===== config.mk =====
export PLATFORM = asap7
export DESIGN_NAME = mem_arbiter
export DESIGN_NICKNAME = d
export VERILOG_FILES = /design/src/rtl/riscv_mem_pkg.sv /design/src/rtl/mem_lane_align.sv /design/src/rtl/mem_arbiter.sv
export SDC_FILE = /design/constraint.sdc
export NUM_CORES = 1
export LEC_CHECK = 0
export ABC_AREA = 1
export BUFFER_PORTS_ARGS = -buffer_cell BUFx2_ASAP7_75t_R
export CAP_MARGIN = 10
export CORE_ASPECT_RATIO = 0.5
export CORE_MARGIN = 1.2
export CORE_UTILIZATION = 37
export CORNER = BC
export CTS_CLUSTER_SIZE = 16
export DETAILED_ROUTE_END_ITERATION = 16
export PLACE_DENSITY = 0.84
export SLEW_MARGIN = 20
export SYNTH_ARGS = -nofsm -noshare
export SYNTH_HDL_FRONTEND = slang
export SYNTH_SLANG_ARGS = --single-unit
export TNS_END_PERCENT = 20

===== constraint.sdc =====
# times in ps, capacitances in fF
create_clock -name clk -period 210 [get_ports clk]
set_input_delay 42 -clock clk [delete_from_list [all_inputs] [get_ports clk]]
set_output_delay 42 -clock clk [all_outputs]
set_load 5 [all_outputs]

===== src/rtl/riscv_mem_pkg.sv =====
// riscv_mem_pkg: arbiter FSM state encoding and data-access size codes.
package riscv_mem_pkg;
  typedef logic [1:0] state_t;
  localparam state_t S_IDLE = 2'd0;
  localparam state_t S_RD_IF = 2'd1;
  localparam state_t S_RD_DM = 2'd2;
  localparam logic [1:0] WHB_WORD = 2'b00;
  localparam logic [1:0] WHB_HALF = 2'b01;
  localparam logic [1:0] WHB_BYTE = 2'b10;
endpackage


===== src/rtl/mem_lane_align.sv =====
// mem_lane_align: byte enables, store lane replication, load extraction and misalignment check.
module mem_lane_align
  import riscv_mem_pkg::*;
(
  input  logic [1:0]  whb,
  input  logic [1:0]  addr_lo,
  input  logic [31:0] wdata,
  input  logic [1:0]  rd_whb,
  input  logic [1:0]  rd_off,
  input  logic [31:0] rdata,
  output logic [3:0]  be,
  output logic [31:0] rep_wdata,
  output logic [31:0] rd_data,
  output logic        misaligned
);
  logic [31:0] shifted;
  always_comb begin
    misaligned = (whb == 2'b11) || (whb == WHB_WORD && addr_lo != 2'b00) ||
                 (whb == WHB_HALF && addr_lo[0]);
    be = (whb == WHB_WORD) ? 4'b1111 :
         (whb == WHB_HALF) ? (addr_lo[1] ? 4'b1100 : 4'b0011) : 4'b0001 << addr_lo;
    rep_wdata = (whb == WHB_WORD) ? wdata :
                (whb == WHB_HALF) ? {2{wdata[15:0]}} : {4{wdata[7:0]}};
    shifted = rdata >> {rd_off, 3'b000};
    rd_data = (rd_whb == WHB_WORD) ? rdata :
              (rd_whb == WHB_HALF) ? {16'h0, shifted[15:0]} : {24'h0, shifted[7:0]};
  end
endmodule


===== src/rtl/mem_arbiter.sv =====
// mem_arbiter: shares one single-port memory between instruction fetch and load/store ports.
module mem_arbiter
  import riscv_mem_pkg::*;
#(
  parameter int STARVE_LIMIT = 4
) (
  input  logic        clk,
  input  logic        rst,
  input  logic        if_req,
  input  logic [31:0] if_addr,
  output logic        if_gnt,
  output logic        if_rvalid,
  output logic [31:0] if_rdata,
  input  logic        dm_req,
  input  logic        dm_we,
  input  logic [1:0]  dm_whb,
  input  logic [31:0] dm_addr,
  input  logic [31:0] dm_wdata,
  output logic        dm_gnt,
  output logic        dm_rvalid,
  output logic [31:0] dm_rdata,
  output logic        dm_err,
  output logic        mem_en,
  output logic        mem_we,
  output logic [3:0]  mem_be,
  output logic [31:0] mem_addr,
  output logic [31:0] mem_wdata,
  input  logic [31:0] mem_rdata,
  output logic        busy
);
  localparam int CW = $clog2(STARVE_LIMIT + 1);
  state_t state;
  logic [CW-1:0] starve_cnt;
  logic [1:0] rd_whb, rd_off;
  logic idle, dm_sel, dm_go, if_go, dm_ok, rd_dm, mis;
  logic [3:0] be;
  logic [31:0] rep_wdata, rd_data;
  mem_lane_align u_align (
    .whb(dm_whb), .addr_lo(dm_addr[1:0]), .wdata(dm_wdata),
    .rd_whb(rd_whb), .rd_off(rd_off), .rdata(mem_rdata),
    .be(be), .rep_wdata(rep_wdata), .rd_data(rd_data), .misaligned(mis)
  );
  // Gating with rst keeps a reset cycle from issuing grants or delivering stale read data.
  always_comb begin
    idle = state == S_IDLE && !rst;
    dm_sel = dm_req && !(if_req && starve_cnt == CW'(STARVE_LIMIT));
    dm_go = idle && dm_sel;
    if_go = idle && if_req && !dm_sel;
    dm_ok = dm_go && !mis;
    rd_dm = dm_ok && !dm_we;
    if_gnt = if_go;
    dm_gnt = dm_go;
    dm_err = dm_go && mis;
    mem_en = if_go || dm_ok;
    mem_we = dm_ok && dm_we;
    mem_be = if_go ? 4'b1111 : dm_ok ? (dm_we ? be : 4'b1111) : 4'b0000;
    mem_addr = if_go ? (if_addr & ~32'h3) : dm_ok ? (dm_addr & ~32'h3) : 32'h0;
    mem_wdata = mem_we ? rep_wdata : 32'h0;
    if_rvalid = state == S_RD_IF && !rst;
    dm_rvalid = state == S_RD_DM && !rst;
    if_rdata = if_rvalid ? mem_rdata : 32'h0;
    dm_rdata = dm_rvalid ? rd_data : 32'h0;
    busy = state != S_IDLE;
  end
  always_ff @(posedge clk) begin
    if (rst) begin
      state <= S_IDLE;
      starve_cnt <= '0;
      rd_whb <= 2'b00;
      rd_off <= 2'b00;
    end else begin
      state <= if_go ? S_RD_IF : rd_dm ? S_RD_DM : S_IDLE;
      if (if_go) starve_cnt <= '0;
      else if (dm_go && if_req && starve_cnt != CW'(STARVE_LIMIT)) starve_cnt <= starve_cnt + 1'b1;
      if (rd_dm) begin
        rd_whb <= dm_whb;
        rd_off <= dm_addr[1:0];
      end
    end
  end
endmodule


===== asap7_excerpts/config.mk =====
# From asap7/config.mk (excerpt)
# A value set with ?= is a default, which the design's own settings replace.
export DONT_USE_CELLS          = *x1p*_ASAP7* *xp*_ASAP7*
export DONT_USE_CELLS          += SDF* ICG*
export IO_PLACER_H             ?= M4
export IO_PLACER_V             ?= M5
export PLACE_DENSITY ?= 0.60
export MIN_ROUTING_LAYER       ?= M2
export MIN_CLK_ROUTING_LAYER   ?= M4
export MAX_ROUTING_LAYER       ?= M7

===== asap7_excerpts/tech.lef =====
# From asap7/lef/asap7_tech_1x_201209.lef (excerpt)
LAYER M2
  TYPE ROUTING ;
  DIRECTION HORIZONTAL ;
  WIDTH 0.018 ;
  PITCH 0.045 0.036 ;
END M2
LAYER M3
  TYPE ROUTING ;
  DIRECTION VERTICAL ;
  PITCH 0.036 ;
  WIDTH 0.018 ;
END M3
LAYER M4
  TYPE ROUTING ;
  DIRECTION HORIZONTAL ;
  PITCH 0.048 ;
  WIDTH 0.024 ;
END M4
LAYER M5
  TYPE ROUTING ;
  DIRECTION VERTICAL ;
  PITCH 0.048 ;
  WIDTH 0.024 ;
END M5
LAYER M6
  TYPE ROUTING ;
  DIRECTION HORIZONTAL ;
  PITCH 0.064 ;
  WIDTH 0.032 ;
END M6
LAYER M7
  TYPE ROUTING ;
  DIRECTION VERTICAL ;
  PITCH 0.064 ;
  WIDTH 0.032 ;
  TYPE ROUTING ;
  DIRECTION VERTICAL ;
END M7
# From asap7/lef/asap7sc7p5t_28_R_1x_220121a.lef (excerpt)
SITE asap7sc7p5t
  CLASS CORE ;
  SIZE 0.054 BY 0.270 ;
END asap7sc7p5t

===== asap7_excerpts/setRC.tcl =====
# From asap7/setRC.tcl (excerpt)
# kohm/um and fF/um, for estimates until the routed wires are extracted.
set_layer_rc -layer M2 -resistance 4.62311E-02 -capacitance 1.84542E-01
set_layer_rc -layer M3 -resistance 3.63251E-02 -capacitance 1.53955E-01
set_layer_rc -layer M4 -resistance 2.03083E-02 -capacitance 1.89434E-01
set_layer_rc -layer M5 -resistance 1.93005E-02 -capacitance 1.71593E-01
set_layer_rc -layer M6 -resistance 1.18619E-02 -capacitance 1.76146E-01
set_layer_rc -layer M7 -resistance 1.25311E-02 -capacitance 1.47030E-01
set_wire_rc -signal -resistance 3.23151E-02 -capacitance 1.73323E-01
set_wire_rc -clock -resistance 5.13971E-02 -capacitance 1.44549E-01

===== asap7_excerpts/cells.lib =====
/* Parts of the Liberty data used for synthesis and timing (excerpt, values as in the source).
   Cells: for some kinds of gate, the type with the most instances after synthesis of run 1. Some
   cells of the worst setup path after synthesis of run 1 are included. Delay tables are given for
   some arcs of that path, cut to the rows and columns near its slews and loads. Of an arc's
   conditions, only those that set its delay on the path are kept. The other tables are samples, cut
   to their first index points. All files have the units and conditions of the first. Everything
   else is left out. */
/* asap7/lib/NLDM/asap7sc7p5t_AO_RVT_FF_nldm_211120.lib.gz */
library (asap7sc7p5t_AO_RVT_FF_nldm_211120) {
  delay_model : table_lookup;
  capacitive_load_unit (1,ff);
  leakage_power_unit : "1pW";
  time_unit : "1ps";
  voltage_unit : "1V";
  input_threshold_pct_fall : 50;
  input_threshold_pct_rise : 50;
  nom_temperature : 0;
  nom_voltage : 0.77;
  output_threshold_pct_fall : 50;
  output_threshold_pct_rise : 50;
  slew_lower_threshold_pct_fall : 10;
  slew_lower_threshold_pct_rise : 10;
  slew_upper_threshold_pct_fall : 90;
  slew_upper_threshold_pct_rise : 90;
  operating_conditions (PVT_0P77V_0C) {
    process : 1;
    temperature : 0;
    voltage : 0.77;
  }
  lu_table_template (delay_template_7x7_x1) {
    variable_1 : input_net_transition;
    variable_2 : total_output_net_capacitance;
  }
  cell (AO21x1_ASAP7_75t_R) {
    area : 0.08748;
    leakage_power () {
      value : 82.0151;
    }
    pin (Y) {
      direction : output;
      function : "(A1 * A2) + (B)";
    }
    pin (A1) {
      direction : input;
      capacitance : 0.620008;
      rise_capacitance : 0.620008;
      fall_capacitance : 0.611597;
    }
    pin (A2) {
      direction : input;
      capacitance : 0.634173;
      rise_capacitance : 0.634173;
      fall_capacitance : 0.634001;
    }
    pin (B) {
      direction : input;
      capacitance : 0.634463;
      rise_capacitance : 0.626818;
      fall_capacitance : 0.634463;
    }
  }
  cell (AOI21x1_ASAP7_75t_R) {
    area : 0.11664;
    pin (Y) {
      direction : output;
      function : "(!A1 * !B) + (!A2 * !B)";
      timing () {
        related_pin : "B";
        timing_sense : negative_unate;
        timing_type : combinational;
        when : "(A1 * !A2)";
        cell_fall (delay_template_7x7_x1) {
          index_1 ("5, 10");
          index_2 ("2.88, 5.76, 11.52, 23.04");
          values ( \
            "9.24786, 14.3432, 24.3733, 44.3596", \
            "10.7903, 15.9704, 26.0171, 45.893" \
          );
        }
      }
    }
    pin (A1) {
      direction : input;
      capacitance : 1.23979;
      rise_capacitance : 1.22328;
      fall_capacitance : 1.23979;
    }
    pin (A2) {
      direction : input;
      capacitance : 1.08977;
      rise_capacitance : 1.08884;
      fall_capacitance : 1.08977;
    }
    pin (B) {
      direction : input;
      capacitance : 1.24162;
      rise_capacitance : 1.24162;
      fall_capacitance : 1.23913;
    }
  }
}
/* asap7/lib/NLDM/asap7sc7p5t_INVBUF_RVT_FF_nldm_220122.lib.gz */
library (asap7sc7p5t_INVBUF_RVT_FF_nldm_211120) {
  lu_table_template (delay_template_7x7_x1) {
    variable_1 : input_net_transition;
    variable_2 : total_output_net_capacitance;
  }
  cell (BUFx12f_ASAP7_75t_R) {
    area : 0.26244;
    pin (Y) {
      direction : output;
      function : "A";
      timing () {
        related_pin : "A";
        timing_sense : positive_unate;
        timing_type : combinational;
        cell_rise (delay_template_7x7_x1) {
          index_1 ("5, 10, 20");
          index_2 ("11.52, 23.04");
          values ( \
            "13.6289, 16.8438", \
            "15.1454, 18.3575", \
            "17.655, 20.8807" \
          );
        }
      }
    }
    pin (A) {
      direction : input;
      capacitance : 2.60175;
      rise_capacitance : 2.60175;
      fall_capacitance : 2.59691;
    }
  }
  cell (BUFx2_ASAP7_75t_R) {
    area : 0.0729;
    leakage_power () {
      value : 86.9786;
    }
    pin (Y) {
      direction : output;
      function : "A";
    }
    pin (A) {
      direction : input;
      capacitance : 0.577042;
      rise_capacitance : 0.577042;
      fall_capacitance : 0.576706;
    }
  }
  cell (INVx1_ASAP7_75t_R) {
    area : 0.04374;
    leakage_power () {
      value : 32.6162;
    }
    pin (Y) {
      direction : output;
      function : "!A";
    }
    pin (A) {
      direction : input;
      capacitance : 0.683716;
      rise_capacitance : 0.683678;
      fall_capacitance : 0.683716;
    }
  }
  cell (INVx2_ASAP7_75t_R) {
    area : 0.05832;
    pin (Y) {
      direction : output;
      function : "!A";
      timing () {
        related_pin : "A";
        timing_sense : negative_unate;
        timing_type : combinational;
        cell_rise (delay_template_7x7_x1) {
          index_1 ("10, 20");
          index_2 ("1.44, 2.88, 5.76");
          values ( \
            "6.27745, 8.52927, 12.3304", \
            "8.25895, 11.2629, 15.8389" \
          );
        }
      }
    }
    pin (A) {
      direction : input;
      capacitance : 1.32045;
      rise_capacitance : 1.31949;
      fall_capacitance : 1.32045;
    }
  }
}
/* asap7/lib/NLDM/asap7sc7p5t_SIMPLE_RVT_FF_nldm_211120.lib.gz */
library (asap7sc7p5t_SIMPLE_RVT_FF_nldm_250407) {
  lu_table_template (delay_template_7x7) {
    variable_1 : input_net_transition;
    variable_2 : total_output_net_capacitance;
  }
  power_lut_template (power_template_7x7) {
    variable_1 : input_transition_time;
    variable_2 : total_output_net_capacitance;
  }
  cell (AND3x1_ASAP7_75t_R) {
    area : 0.08748;
    cell_leakage_power : 64.4823;
    leakage_power () {
      value : 64.4823;
    }
    pin (Y) {
      direction : output;
      function : "(A * B * C)";
      internal_power () {
        related_pin : "C";
        rise_power (power_template_7x7) {
          index_1 ("5, 10");
          index_2 ("0.72, 1.44");
          values ( \
            "0.362125, 0.371959", \
            "0.351447, 0.361175" \
          );
        }
      }
    }
    pin (A) {
      direction : input;
      capacitance : 0.653322;
      rise_capacitance : 0.652422;
      fall_capacitance : 0.653322;
    }
    pin (B) {
      direction : input;
      capacitance : 0.612447;
      rise_capacitance : 0.612447;
      fall_capacitance : 0.601276;
    }
    pin (C) {
      direction : input;
      capacitance : 0.645417;
      rise_capacitance : 0.645417;
      fall_capacitance : 0.633478;
    }
  }
  cell (NAND2x1_ASAP7_75t_R) {
    area : 0.08748;
    cell_leakage_power : 73.0228;
    leakage_power () {
      value : 73.0228;
    }
    pin (Y) {
      direction : output;
      function : "(!A) + (!B)";
      internal_power () {
        related_pin : "B";
        rise_power (power_template_7x7) {
          index_1 ("5, 10, 20");
          index_2 ("0.72, 1.44");
          values ( \
            "0.258992, 0.283162", \
            "0.236216, 0.257186", \
            "0.228164, 0.240709" \
          );
        }
      }
    }
    pin (A) {
      direction : input;
      capacitance : 1.07898;
      rise_capacitance : 1.07898;
      fall_capacitance : 1.04531;
    }
    pin (B) {
      direction : input;
      capacitance : 1.08055;
      rise_capacitance : 1.07894;
      fall_capacitance : 1.08055;
    }
  }
  cell (NOR2x2_ASAP7_75t_R) {
    area : 0.1458;
    pin (Y) {
      direction : output;
      function : "(!A * !B)";
      timing () {
        related_pin : "B";
        timing_sense : negative_unate;
        timing_type : combinational;
        cell_fall (delay_template_7x7) {
          index_1 ("10, 20, 40, 80");
          index_2 ("1.44, 2.88, 5.76, 11.52");
          values ( \
            "7.20706, 9.18673, 12.7118, 19.545", \
            "8.93499, 11.553, 15.7468, 22.679", \
            "11.2469, 14.6501, 20.1329, 28.7236", \
            "14.3224, 18.793, 26.023, 37.358" \
          );
        }
      }
    }
    pin (A) {
      direction : input;
      capacitance : 2.10831;
      rise_capacitance : 2.03878;
      fall_capacitance : 2.10831;
    }
    pin (B) {
      direction : input;
      capacitance : 2.22658;
      rise_capacitance : 2.22658;
      fall_capacitance : 2.22236;
    }
  }
}

# After elaboration in Yosys (flattened, before gate mapping)

Cells that the tools add are included.

Flip-flop bits (word level): 9
Latch bits: 0
Bits in writable memories: 0
Memory bits (read-only): 0
Bits of input ports: 135
Output and inout bits: 140
Logic and storage cells: 62
Memories: 0

Add/sub/neg operators: 1
$mul: 0
Divide/modulo/power cells: 0
Magnitude comparators: 0
Eq/ne operators: 7
Shift-type cells: 2
Multiplexer cells: 17
Bitwise operators: 0
Reductions and logical operators: 30

Operators with widths:

| cell                                             | number |
|---|---|
| two-way mux 32 bit                               | 8 |
| right shift 32 x 5 -> 16 bit                     | 1 |
| two-way mux 4 bit                                | 6 |
| logical AND 1 bit                                | 16 |
| two-way mux 16 bit                               | 1 |
| == test 2 x 1 -> 1 bit (second input constant)   | 3 |
| logical NOT 2 bit                                | 3 |
| logical NOT 1 bit                                | 5 |
| == test 2 bit (second input constant)            | 2 |
| nonzero test 2 bit                               | 2 |
| left shift 1 x 2 -> 4 bit (first input constant) | 1 |
| adder 3 x 1 -> 3 bit (second input constant)     | 1 |
| == test 3 bit (second input constant)            | 1 |
| logical OR 1 bit                                 | 3 |
| != test 3 bit (second input constant)            | 1 |
| two-way mux 2 bit                                | 1 |
| OR reduction 2 bit                               | 1 |
| two-way mux 1 bit                                | 1 |

# Longest topological paths before layout

Gate-level depths: netlist of run 1.

Word-level depth: 9
Gate-level depth with buffers: 9
Mapped depth without buffers: 8

# By module

Synthesis of run 1 repeated with hierarchy kept, for this count alone.

Cells, all modules: 463
Area, all modules: 46.423 um2

Modules (own cells, without submodules):

| module         | times used | cells each | area each (um2) | seq. area each (um2) |
|---|---|---|---|---|
| mem_arbiter    | 1          | 227        | 24.436          | 2.624 |
| mem_lane_align | 1          | 236        | 21.987          | 0.000 |

# Worst setup path after synthesis of run 1

Ideal clock, no wire load.

Path kind: register to output
Start: register state[1]
End: output port mem_wdata[13]
Arrival time: 199.6 ps
Data required time: 168.0 ps
Slack: -31.6 ps
Cell stages (with the launch flop): 10
Buffers on the path: 1
Cell sequence: DFFHQNx1 > NAND2x2 > NOR2x2 > INVx2 > AOI21x1 > NAND2x2 > NOR2x2 > INVx6 > BUFx12f > NOR2x2

Cells in the longest elaborated chain, start to end: 6

RTL lines:

| what                     | RTL line          | RTL |
|---|---|---|
| start: declaration       | mem_arbiter.sv:32 | `state_t state;` |
| start signal: assignment | mem_arbiter.sv:72 | `state <= if_go ? S_RD_IF : rd_dm ? S_RD_DM : S_IDLE;` |
| logical NOT 2 bit        | mem_arbiter.sv:45 | `idle = state == S_IDLE && !rst;` |
| logical AND 1 bit        | mem_arbiter.sv:45 |  |
| logical AND 1 bit        | mem_arbiter.sv:47 | `dm_go = idle && dm_sel;` |
| via dm_gnt               | mem_arbiter.sv:19 | `output logic dm_gnt,` |
| logical AND 1 bit        | mem_arbiter.sv:49 | `dm_ok = dm_go && !mis;` |
| logical AND 1 bit        | mem_arbiter.sv:55 | `mem_we = dm_ok && dm_we;` |
| via mem_we               | mem_arbiter.sv:24 | `output logic mem_we,` |
| two-way mux 32 bit       | mem_arbiter.sv:58 | `mem_wdata = mem_we ? rep_wdata : 32'h0;` |
| end: declaration         | mem_arbiter.sv:27 | `output logic [31:0] mem_wdata,` |

The timed path passes the listed nets, and every way through them passes these cells.

# Final worst setup path of run 1

Start: register state[1]
End: output port mem_wdata[9]

Cells in the longest elaborated chain, start to end: 6

RTL lines:

| what               | RTL line |
|---|---|
| logical NOT 2 bit  | mem_arbiter.sv:45 |
| logical AND 1 bit  | mem_arbiter.sv:45 |
| logical AND 1 bit  | mem_arbiter.sv:47 |
| logical AND 1 bit  | mem_arbiter.sv:49 |
| logical AND 1 bit  | mem_arbiter.sv:55 |
| two-way mux 32 bit | mem_arbiter.sv:58 |

Every way passes these cells.

# The excerpt's cells in the synthesized netlist of run 1

Instances and area:

| cell             | number | area (um2) |
|---|---|---|
| NAND2x1          | 51     | 4.461 |
| AND3x1           | 42     | 3.674 |
| INVx1            | 35     | 1.531 |
| AO21x1           | 33     | 2.887 |
| BUFx2            | 33     | 2.406 |
| AOI21x1          | 23     | 2.683 |
| NOR2x2           | 12     | 1.750 |
| INVx2            | 2      | 0.117 |
| BUFx12f          | 1      | 0.262 |
| other types (18) | 178    | 20.660 |
| all cells        | 410    | 40.430 |

# Cell delays on the worst setup path before layout of run 1

Ideal clock, no wire load.

Path kind: register to output
Launch clock arrival: 0.0 ps

Arcs:

| cell     | arc       | transitions  | input transition (ps) | load (fF) | cell delay (ps) |
|---|---|---|---|---|---|
| DFFHQNx1 | CLK -> QN | rise -> fall | 0.0                   | 3.35      | 41.5 |
| NAND2x2  | A -> Y    | fall -> rise | 27.0                  | 8.66      | 25.0 |
| NOR2x2   | B -> Y    | rise -> fall | 34.1                  | 1.87      | 11.5 |
| INVx2    | A -> Y    | fall -> rise | 12.9                  | 1.24      | 6.5 |
| AOI21x1  | B -> Y    | rise -> fall | 7.4                   | 7.22      | 17.7 |
| NAND2x2  | B -> Y    | fall -> rise | 37.9                  | 8.72      | 27.0 |
| NOR2x2   | B -> Y    | rise -> fall | 34.5                  | 8.86      | 23.3 |
| INVx6    | A -> Y    | fall -> rise | 29.4                  | 9.23      | 13.6 |
| BUFx12f  | A -> Y    | rise -> rise | 16.7                  | 22.27     | 19.8 |
| NOR2x2   | B -> Y    | rise -> fall | 16.8                  | 5.00      | 13.7 |

Arrival time: 199.6 ps
Data required time: 168.0 ps
Slack: -31.6 ps

==> results of run 1 <==
==> layout make-up <==
class                   instances  area [µm²]
well taps                      52        1.52
fillers                       523        31.8
multi-input cells             324        33.7
repair inverters                1       0.102
flip-flops and latches          9        2.62
inverters                      38        1.82
repair buffers                324        31.1
clock buffers                   4       0.379
tie cells                       2      0.0875
==> flip-flops by register name, summed over array words and instances, names as in the netlist <==
name	count
rd_off	2
rd_whb	2
starve_cnt	3
state	2
==> cell usage after synthesis (all sizes together) <==
cell type | number | area (µm²)
INV | 38 | 1.76
AND3 | 42 | 3.67
AOI211 | 1 | 0.175
OAI21 | 14 | 1.63
OA21 | 32 | 3.27
NAND2 | 53 | 4.75
AO22 | 30 | 3.94
AND2 | 35 | 3.06
AO21 | 33 | 2.89
NOR3 | 1 | 0.160
OR2 | 1 | 0.0875
AOI21 | 23 | 2.68
BUF | 38 | 3.08
XOR2 | 1 | 0.160
NOR2 | 44 | 4.55
AO32 | 8 | 0.933
TIELO | 1 | 0.0437
NAND3 | 4 | 0.642
DFFHQN | 9 | 2.62
XNOR2 | 2 | 0.321
==> worst register-to-register path: stages (launching register included) <==
cell                  delay, ps
DFFHQNx1_ASAP7_75t_R         39
NAND2x1_ASAP7_75t_R          18
NOR2x1_ASAP7_75t_R           11
NAND2x1_ASAP7_75t_R          11
NAND2x1_ASAP7_75t_R          13
NOR2x2_ASAP7_75t_R           18
BUFx6f_ASAP7_75t_R           20
BUFx3_ASAP7_75t_R            20
NAND3x1_ASAP7_75t_R           9
AOI21x1_ASAP7_75t_R          10
==> worst min-delay path by stage <==
stage	slack (ps)	startpoint	end	cells past startpoint
finish	33	rst	rd_whb[1]	3
global route	35	rst	rd_whb[1]	3
global placement	46	rd_whb[1]	rd_whb[1]	3
CTS	34	rst	rd_whb[1]	3
floorplan	45	rd_whb[1]	rd_whb[1]	3
detailed placement	47	rd_whb[1]	rd_whb[1]	3
==> cells by family after synthesis <==
family          after synthesis  share of synthesized area
simple gates                180                      0.419
compound gates              141                      0.384
buf+inv                      76                      0.120
flops                         9                     0.0649
xor+xnor                      3                     0.0119
other cells                   1                    0.00108
==> what timing repair did <==
item                                    CTS  global route
hold endpoints to repair                  0             0
endpoints found under the setup margin  135           135
pin swaps                                30             9
setup buffers                             0             2
hold buffers                              0             0
gates cloned                              3             2
resized for setup                       235            51
==> metrics by stage <==
| stage | setup WS (ps) | power (mW) |
|---|---|---|
| floorplan | -31.6 | 0.278 |
| global placement | -14.8 | 0.407 |
| detailed placement | -17.4 | 0.410 |
| CTS | -41.2 | 0.499 |
| global route | -49.2 | 0.531 |
| finish | -42.3 | 0.514 |
==> where the power goes <==
| part | switching, mW | internal, mW | total (mW) |
|---|---|---|---|
| combinational | 0.194 | 0.185 | 0.380 |
| sequential | 0.00188 | 0.0681 | 0.0700 |
| clock | 0.0248 | 0.0401 | 0.0649 |
==> routing by layer <==
metal | track usage | vias up | wire length (µm)
M2 | 0.191 | 2461 | 474
M1 | - | 1969 | -
M4 | 0.0525 | 172 | 210
M6 | 0 | 0 | 0
M7 | 0 | - | 0
M3 | 0.225 | 392 | 773
M5 | 0.0572 | 0 | 143
==> results by group, run 1 <==
Status
  – Run status: complete, but fails checks
  – Violated checks: setup timing

Timing
  – Max-slew violation count: 0
  – Total Neg Setup Slack: -3351 ps
  – Unrepaired setup endpoints after global routing: yes
  – Setup violation total in the final timing report: 134
  – Final Hold Slack: 33.4 ps
  – Final critical-path required period: 252 ps
  – Clock skew after layout: 1.48 ps
  – Pin slew with the least headroom to its limit: 86.7 ps
  – Maximum clock rate: 3960 MHz
  – Post-route fraction of the period consumed by the critical path: 1.20
  – Max transition margin: 0.729
  – Final hold viol count: 0
  – Smallest setup slack after layout: -42.3 ps

GRT
  – Total grt overflow: 0
  – Via count of the first global-routing pass: 4844
  – GRT Resource Usage Total: 0.108
  – Largest net degree at the start of global routing: 34
  – Wire length of the first global-routing pass: 2.40 mm

Worst setup path
  – Register-to-Register Path Depth: 9
  – Req. time, crit path: 168 ps
  – CP Depth: 9
  – Crit path DAT: 210 ps
  – R2r endpoint: rd_whb[1]
  – Type of the worst setup path: reg -> out
  – Cell class contributing the biggest share of worst-path delay: simple AND/OR/NAND/NOR gates
  – Critical path launch point: state[1]
  – Count of buffering cells on the critical path with inverters included: 3
  – Crit path capture: mem_wdata[9]
  – CP Cell Sequence: NAND2x2, NOR2x2, INVx2, AOI21x1, NAND2x2, NOR2x2, INVx5, NOR2x2, BUFx6f
  – Maximum fanout count along the critical path: 8
  – CP Launch Type: flip-flop
  – Reg-to-reg startpoint: starve_cnt[1]
  – Type of destination of the critical path: primary output
  – Reg2reg setup slack: 35 ps
  – Most frequent cell on the critical path: NOR2x2_ASAP7_75t_R
  – Max stage delay on crit path: 44 ps
  – Slowest cell on the critical path: DFFHQNx1_ASAP7_75t_R

Drt
  – Post-detailed-route count of antenna-violating nets: 0
  – Via density: 6.62
  – Drt total wl: 1.60 mm
  – Initial drt markers: 107
  – Routed wire length per instance: 2.12 µm
  – Count of vias placed by the detailed router: 4994
  – Remaining DRCs: 0
  – Initial DRT Pass Iterations: 3

Placement
  – RePlAce Congestion: 0.566
  – Final HPWL from detailed placement: 1.31 mm
  – Post-Place Cell Area: 63.7 µm²
  – Instance count after placement with tap cells included: 743
  – Port Buf Inserts: 270

Clock network
  – Clock insertion delay at the later pin of the skew report: 36 ps
  – Clock root cell: BUFx4_ASAP7_75t_R
  – Number of sinks on the clock net: 9
  – CTS tree: built
  – CTS max path bufs: 2
  – Number of H-tree levels: 1
  – Clock slew seen by the registers of the worst setup and hold paths: 12 ps
  – CTS Buf Count: 3

Cells and area
  – Utilization of the core after routing: 0.692
  – Most used cells in the layout excluding fill and tap cells: BUFx2_ASAP7_75t_R (136), BUFx3_ASAP7_75t_R (115), BUFx6f_ASAP7_75t_R (67), NAND2x1_ASAP7_75t_R (50), AND3x1_ASAP7_75t_R (40)
  – Final-stage net count: 838
  – Post-route cell area: 71.3 µm²
  – Number of non-filler instances in the completed layout: 754
  – Area growth from synthesis to layout: 76.4%
  – Final antenna diode count: 0
  – Share of layout cells above drive strength 1: 0.627
  – Most common cell after layout, fill and taps aside: BUFx2_ASAP7_75t_R

Die
  – Starting utilization of the core area: 0.392
  – Core region area: 103 µm²
  – Number of I/O pins: 275
  – Horiz. Die Dim: 17.2 µm
  – Row count: 26
  – Die Ht: 9.79 µm
  – Full die area: 168 µm²

Hold path
  – Worst hold path type: in -> reg

Yosys
  – Synthesized flop and latch total: 9
  – Proportion of synthesized chip area in sequential cells: 0.0649
  – Average size of a mapped cell: 0.0986 µm²
  – Post-synthesis instance total: 410
  – Post-synthesis instance area: 40.4 µm²
  – Total of warnings raised by yosys: 1
  – Cell variety after synth: 27

Power and ir drop
  – Total power density per cell area: 7210 nW/µm²
  – Worst vdd rail ir drop: 0.00265 V
  – Leak: 56.4 nW

Job
  – Max_cap viols: 0
No activity file was read; power rests on OpenSTA's default activity.
==> run 2: changes to the inputs <==
--- a/config.mk
+++ b/config.mk
@@ -14,7 +14,7 @@
 export CORNER = BC
 export CTS_CLUSTER_SIZE = 16
 export DETAILED_ROUTE_END_ITERATION = 16
-export PLACE_DENSITY = 0.84
+export PLACE_DENSITY = 0.76
 export SLEW_MARGIN = 20
 export SYNTH_ARGS = -nofsm -noshare
 export SYNTH_HDL_FRONTEND = slang
==> run 2 against run 1 <==
The run still ends with setup timing unresolved. Count of clock-buffer cells in the layout stayed put. Sequential share of layout area is 0.061 points lower. Clock skew is 0.11 ps lower. Via count is 1.0% higher. Fmax is 0.65% higher. Die area stayed put. Cell count is 0.93% higher. Utilization is 1.2 points higher. Combinational power is 4% higher. Critical endpoint is now mem_addr[19]. Largest cell class unchanged.
==> results by group, run 2 (same netlist as run 1, synthesis figures left out) <==
Clock network
  – Clock slew seen by the registers of the worst setup and hold paths: 11 ps
  – Clock insertion delay at the later pin of the skew report: 35 ps
  – CTS Buf Count: 3
  – CTS max path bufs: 2
  – CTS tree: built
  – Clock root cell: BUFx4_ASAP7_75t_R
  – Number of sinks on the clock net: 9
  – Number of H-tree levels: 1

Cells and area
  – Share of layout cells above drive strength 1: 0.647
  – Largest reg by FF count: starve_cnt
  – Area growth from synthesis to layout: 79.4%
  – Final-stage net count: 845
  – Final antenna diode count: 0
  – Most common cell after layout, fill and taps aside: BUFx2_ASAP7_75t_R
  – Layout filler cell count: 503
  – Post-route cell area: 72.5 µm²
  – Most used cells in the layout excluding fill and tap cells: BUFx2_ASAP7_75t_R (136), BUFx3_ASAP7_75t_R (106), BUFx6f_ASAP7_75t_R (76), NAND2x1_ASAP7_75t_R (48), AND3x1_ASAP7_75t_R (40)
  – Max reg flops: 3

GRT
  – Largest net degree at the start of global routing: 34
  – Total grt overflow: 0
  – Wire length of the first global-routing pass: 2.40 mm
  – GRT Resource Usage Total: 0.108
  – Via count of the first global-routing pass: 5001

Drt
  – Initial DRT Pass Iterations: 3
  – Remaining DRCs: 0
  – Routed wire length per instance: 2.07 µm
  – Post-detailed-route count of antenna-violating nets: 0
  – Count of vias placed by the detailed router: 5046
  – Via density: 6.63
  – Drt total wl: 1.57 mm
  – Initial drt markers: 107

Die
  – Full die area: 168 µm²
  – Horiz. Die Dim: 17.2 µm
  – Row count: 26
  – Starting utilization of the core area: 0.392
  – Core region area: 103 µm²
  – Number of I/O pins: 275
  – Die Ht: 9.79 µm

Worst setup path
  – Type of the worst setup path: reg -> out
  – Reg2reg setup slack: 22 ps
  – CP Launch Type: flip-flop
  – Crit path DAT: 209 ps
  – Slowest cell on the critical path: DFFHQNx1_ASAP7_75t_R
  – CP Cell Sequence: NAND2x2, NOR3x1, NAND2x2, NOR2x2, BUFx6f, AO22x2, BUFx6f
  – Critical path launch point: state[1]
  – Req. time, crit path: 168 ps
  – Maximum fanout count along the critical path: 6
  – Type of destination of the critical path: primary output
  – Reg-to-reg startpoint: starve_cnt[0]
  – Max stage delay on crit path: 43 ps

Timing
  – Final critical-path required period: 251 ps
  – Final hold viol count: 0
  – Setup violation total in the final timing report: 135
  – Clock skew after layout: 1.37 ps
  – Smallest setup slack after layout: -40.6 ps
  – Max-slew violation count: 0
  – Pin slew with the least headroom to its limit: 83.7 ps
  – Final Hold Slack: 34.5 ps
  – Max transition margin: 0.738
  – Unrepaired setup endpoints after global routing: yes
  – Post-route fraction of the period consumed by the critical path: 1.19
  – Maximum clock rate: 3990 MHz

Power and ir drop
  – Total Power: 528 µW
  – Total power density per cell area: 7280 nW/µm²
  – Leak: 57.7 nW
  – Worst vdd rail ir drop: 0.00232 V

Placement
  – Final HPWL from detailed placement: 1.28 mm
  – RePlAce Congestion: 0.560
  – Post-Place Cell Area: 63.4 µm²
  – Port Buf Inserts: 270

Status
  – Run status: complete, but fails checks
  – Violated checks: setup timing

Hold path
  – Worst hold path type: in -> reg
  – Launch point of the worst hold path: rst

Job
  – Max_cap viols: 0
-- run 2: layer usage --
layer	share of wire	wire, µm	vias to the layer above	GRT usage
M5	0.086	136	0	0.0538
M1	-	-	1984	-
M4	0.13	203	179	0.0562
M3	0.48	756	424	0.224
M2	0.30	476	2459	0.191
M7	0	0	-	0
M6	0	0	0	0
-- run 2: worst max-delay path: cells and delay by family, from the launching register on --
| family | cells | cell delay [ps] |
|---|---|---|
| compound gates | 1 | 21 |
| buf+inv | 2 | 33 |
| flops | 1 | 43 |
| simple gates | 4 | 71 |
-- run 2: report_power, final --
part	total, mW	internal (mW)	switching, mW
clock network	0.0632	0.0400	0.0232
logic	0.395	0.197	0.198
registers	0.0700	0.0681	0.00183
total	0.528	0.305	0.223
-- run 2: final cells by class --
cell class	count	area, µm²	share of cell area
tie	2	0.0875	0.00121
inverter	38	1.82	0.0251
clock buffer	4	0.379	0.00523
sequential	9	2.62	0.0362
timing repair inverter	1	0.102	0.00141
timing repair buffer	330	32.0	0.441
multi-input combinational	325	34.0	0.469
tap	52	1.52	0.0209
-- run 2: final timing paths --
path / cells after the start / to
hold / removal: 3 / rd_off[0]
hold reg to reg: 3 / rd_whb[1]
setup reg to reg: 10 / rd_whb[1]
setup / recovery: 7 / mem_addr[19]
-- run 2: per-stage QoR --
stage	utilization	setup WS [ps]	std cells	TNS (ps)
5_1_grt	0.703	-47.0	761	-4224
4_1_cts	0.686	-40.6	758	-3545
3_5_place_dp	0.615	-16.1	743	-605
6_report	0.703	-40.6	761	-3394
2_1_floorplan	-	-31.6	411	-1031
3_3_place_gp	0.615	-14.1	743	-563
-- run 2: timing repair --
item                                    in CTS  in global routing
cloned                                       7                  0
pin swaps                                   32                 15
resized for setup                          271                 49
hold buffers                                 0                  0
endpoints found under the setup margin     135                135
setup buffers                                4                  3
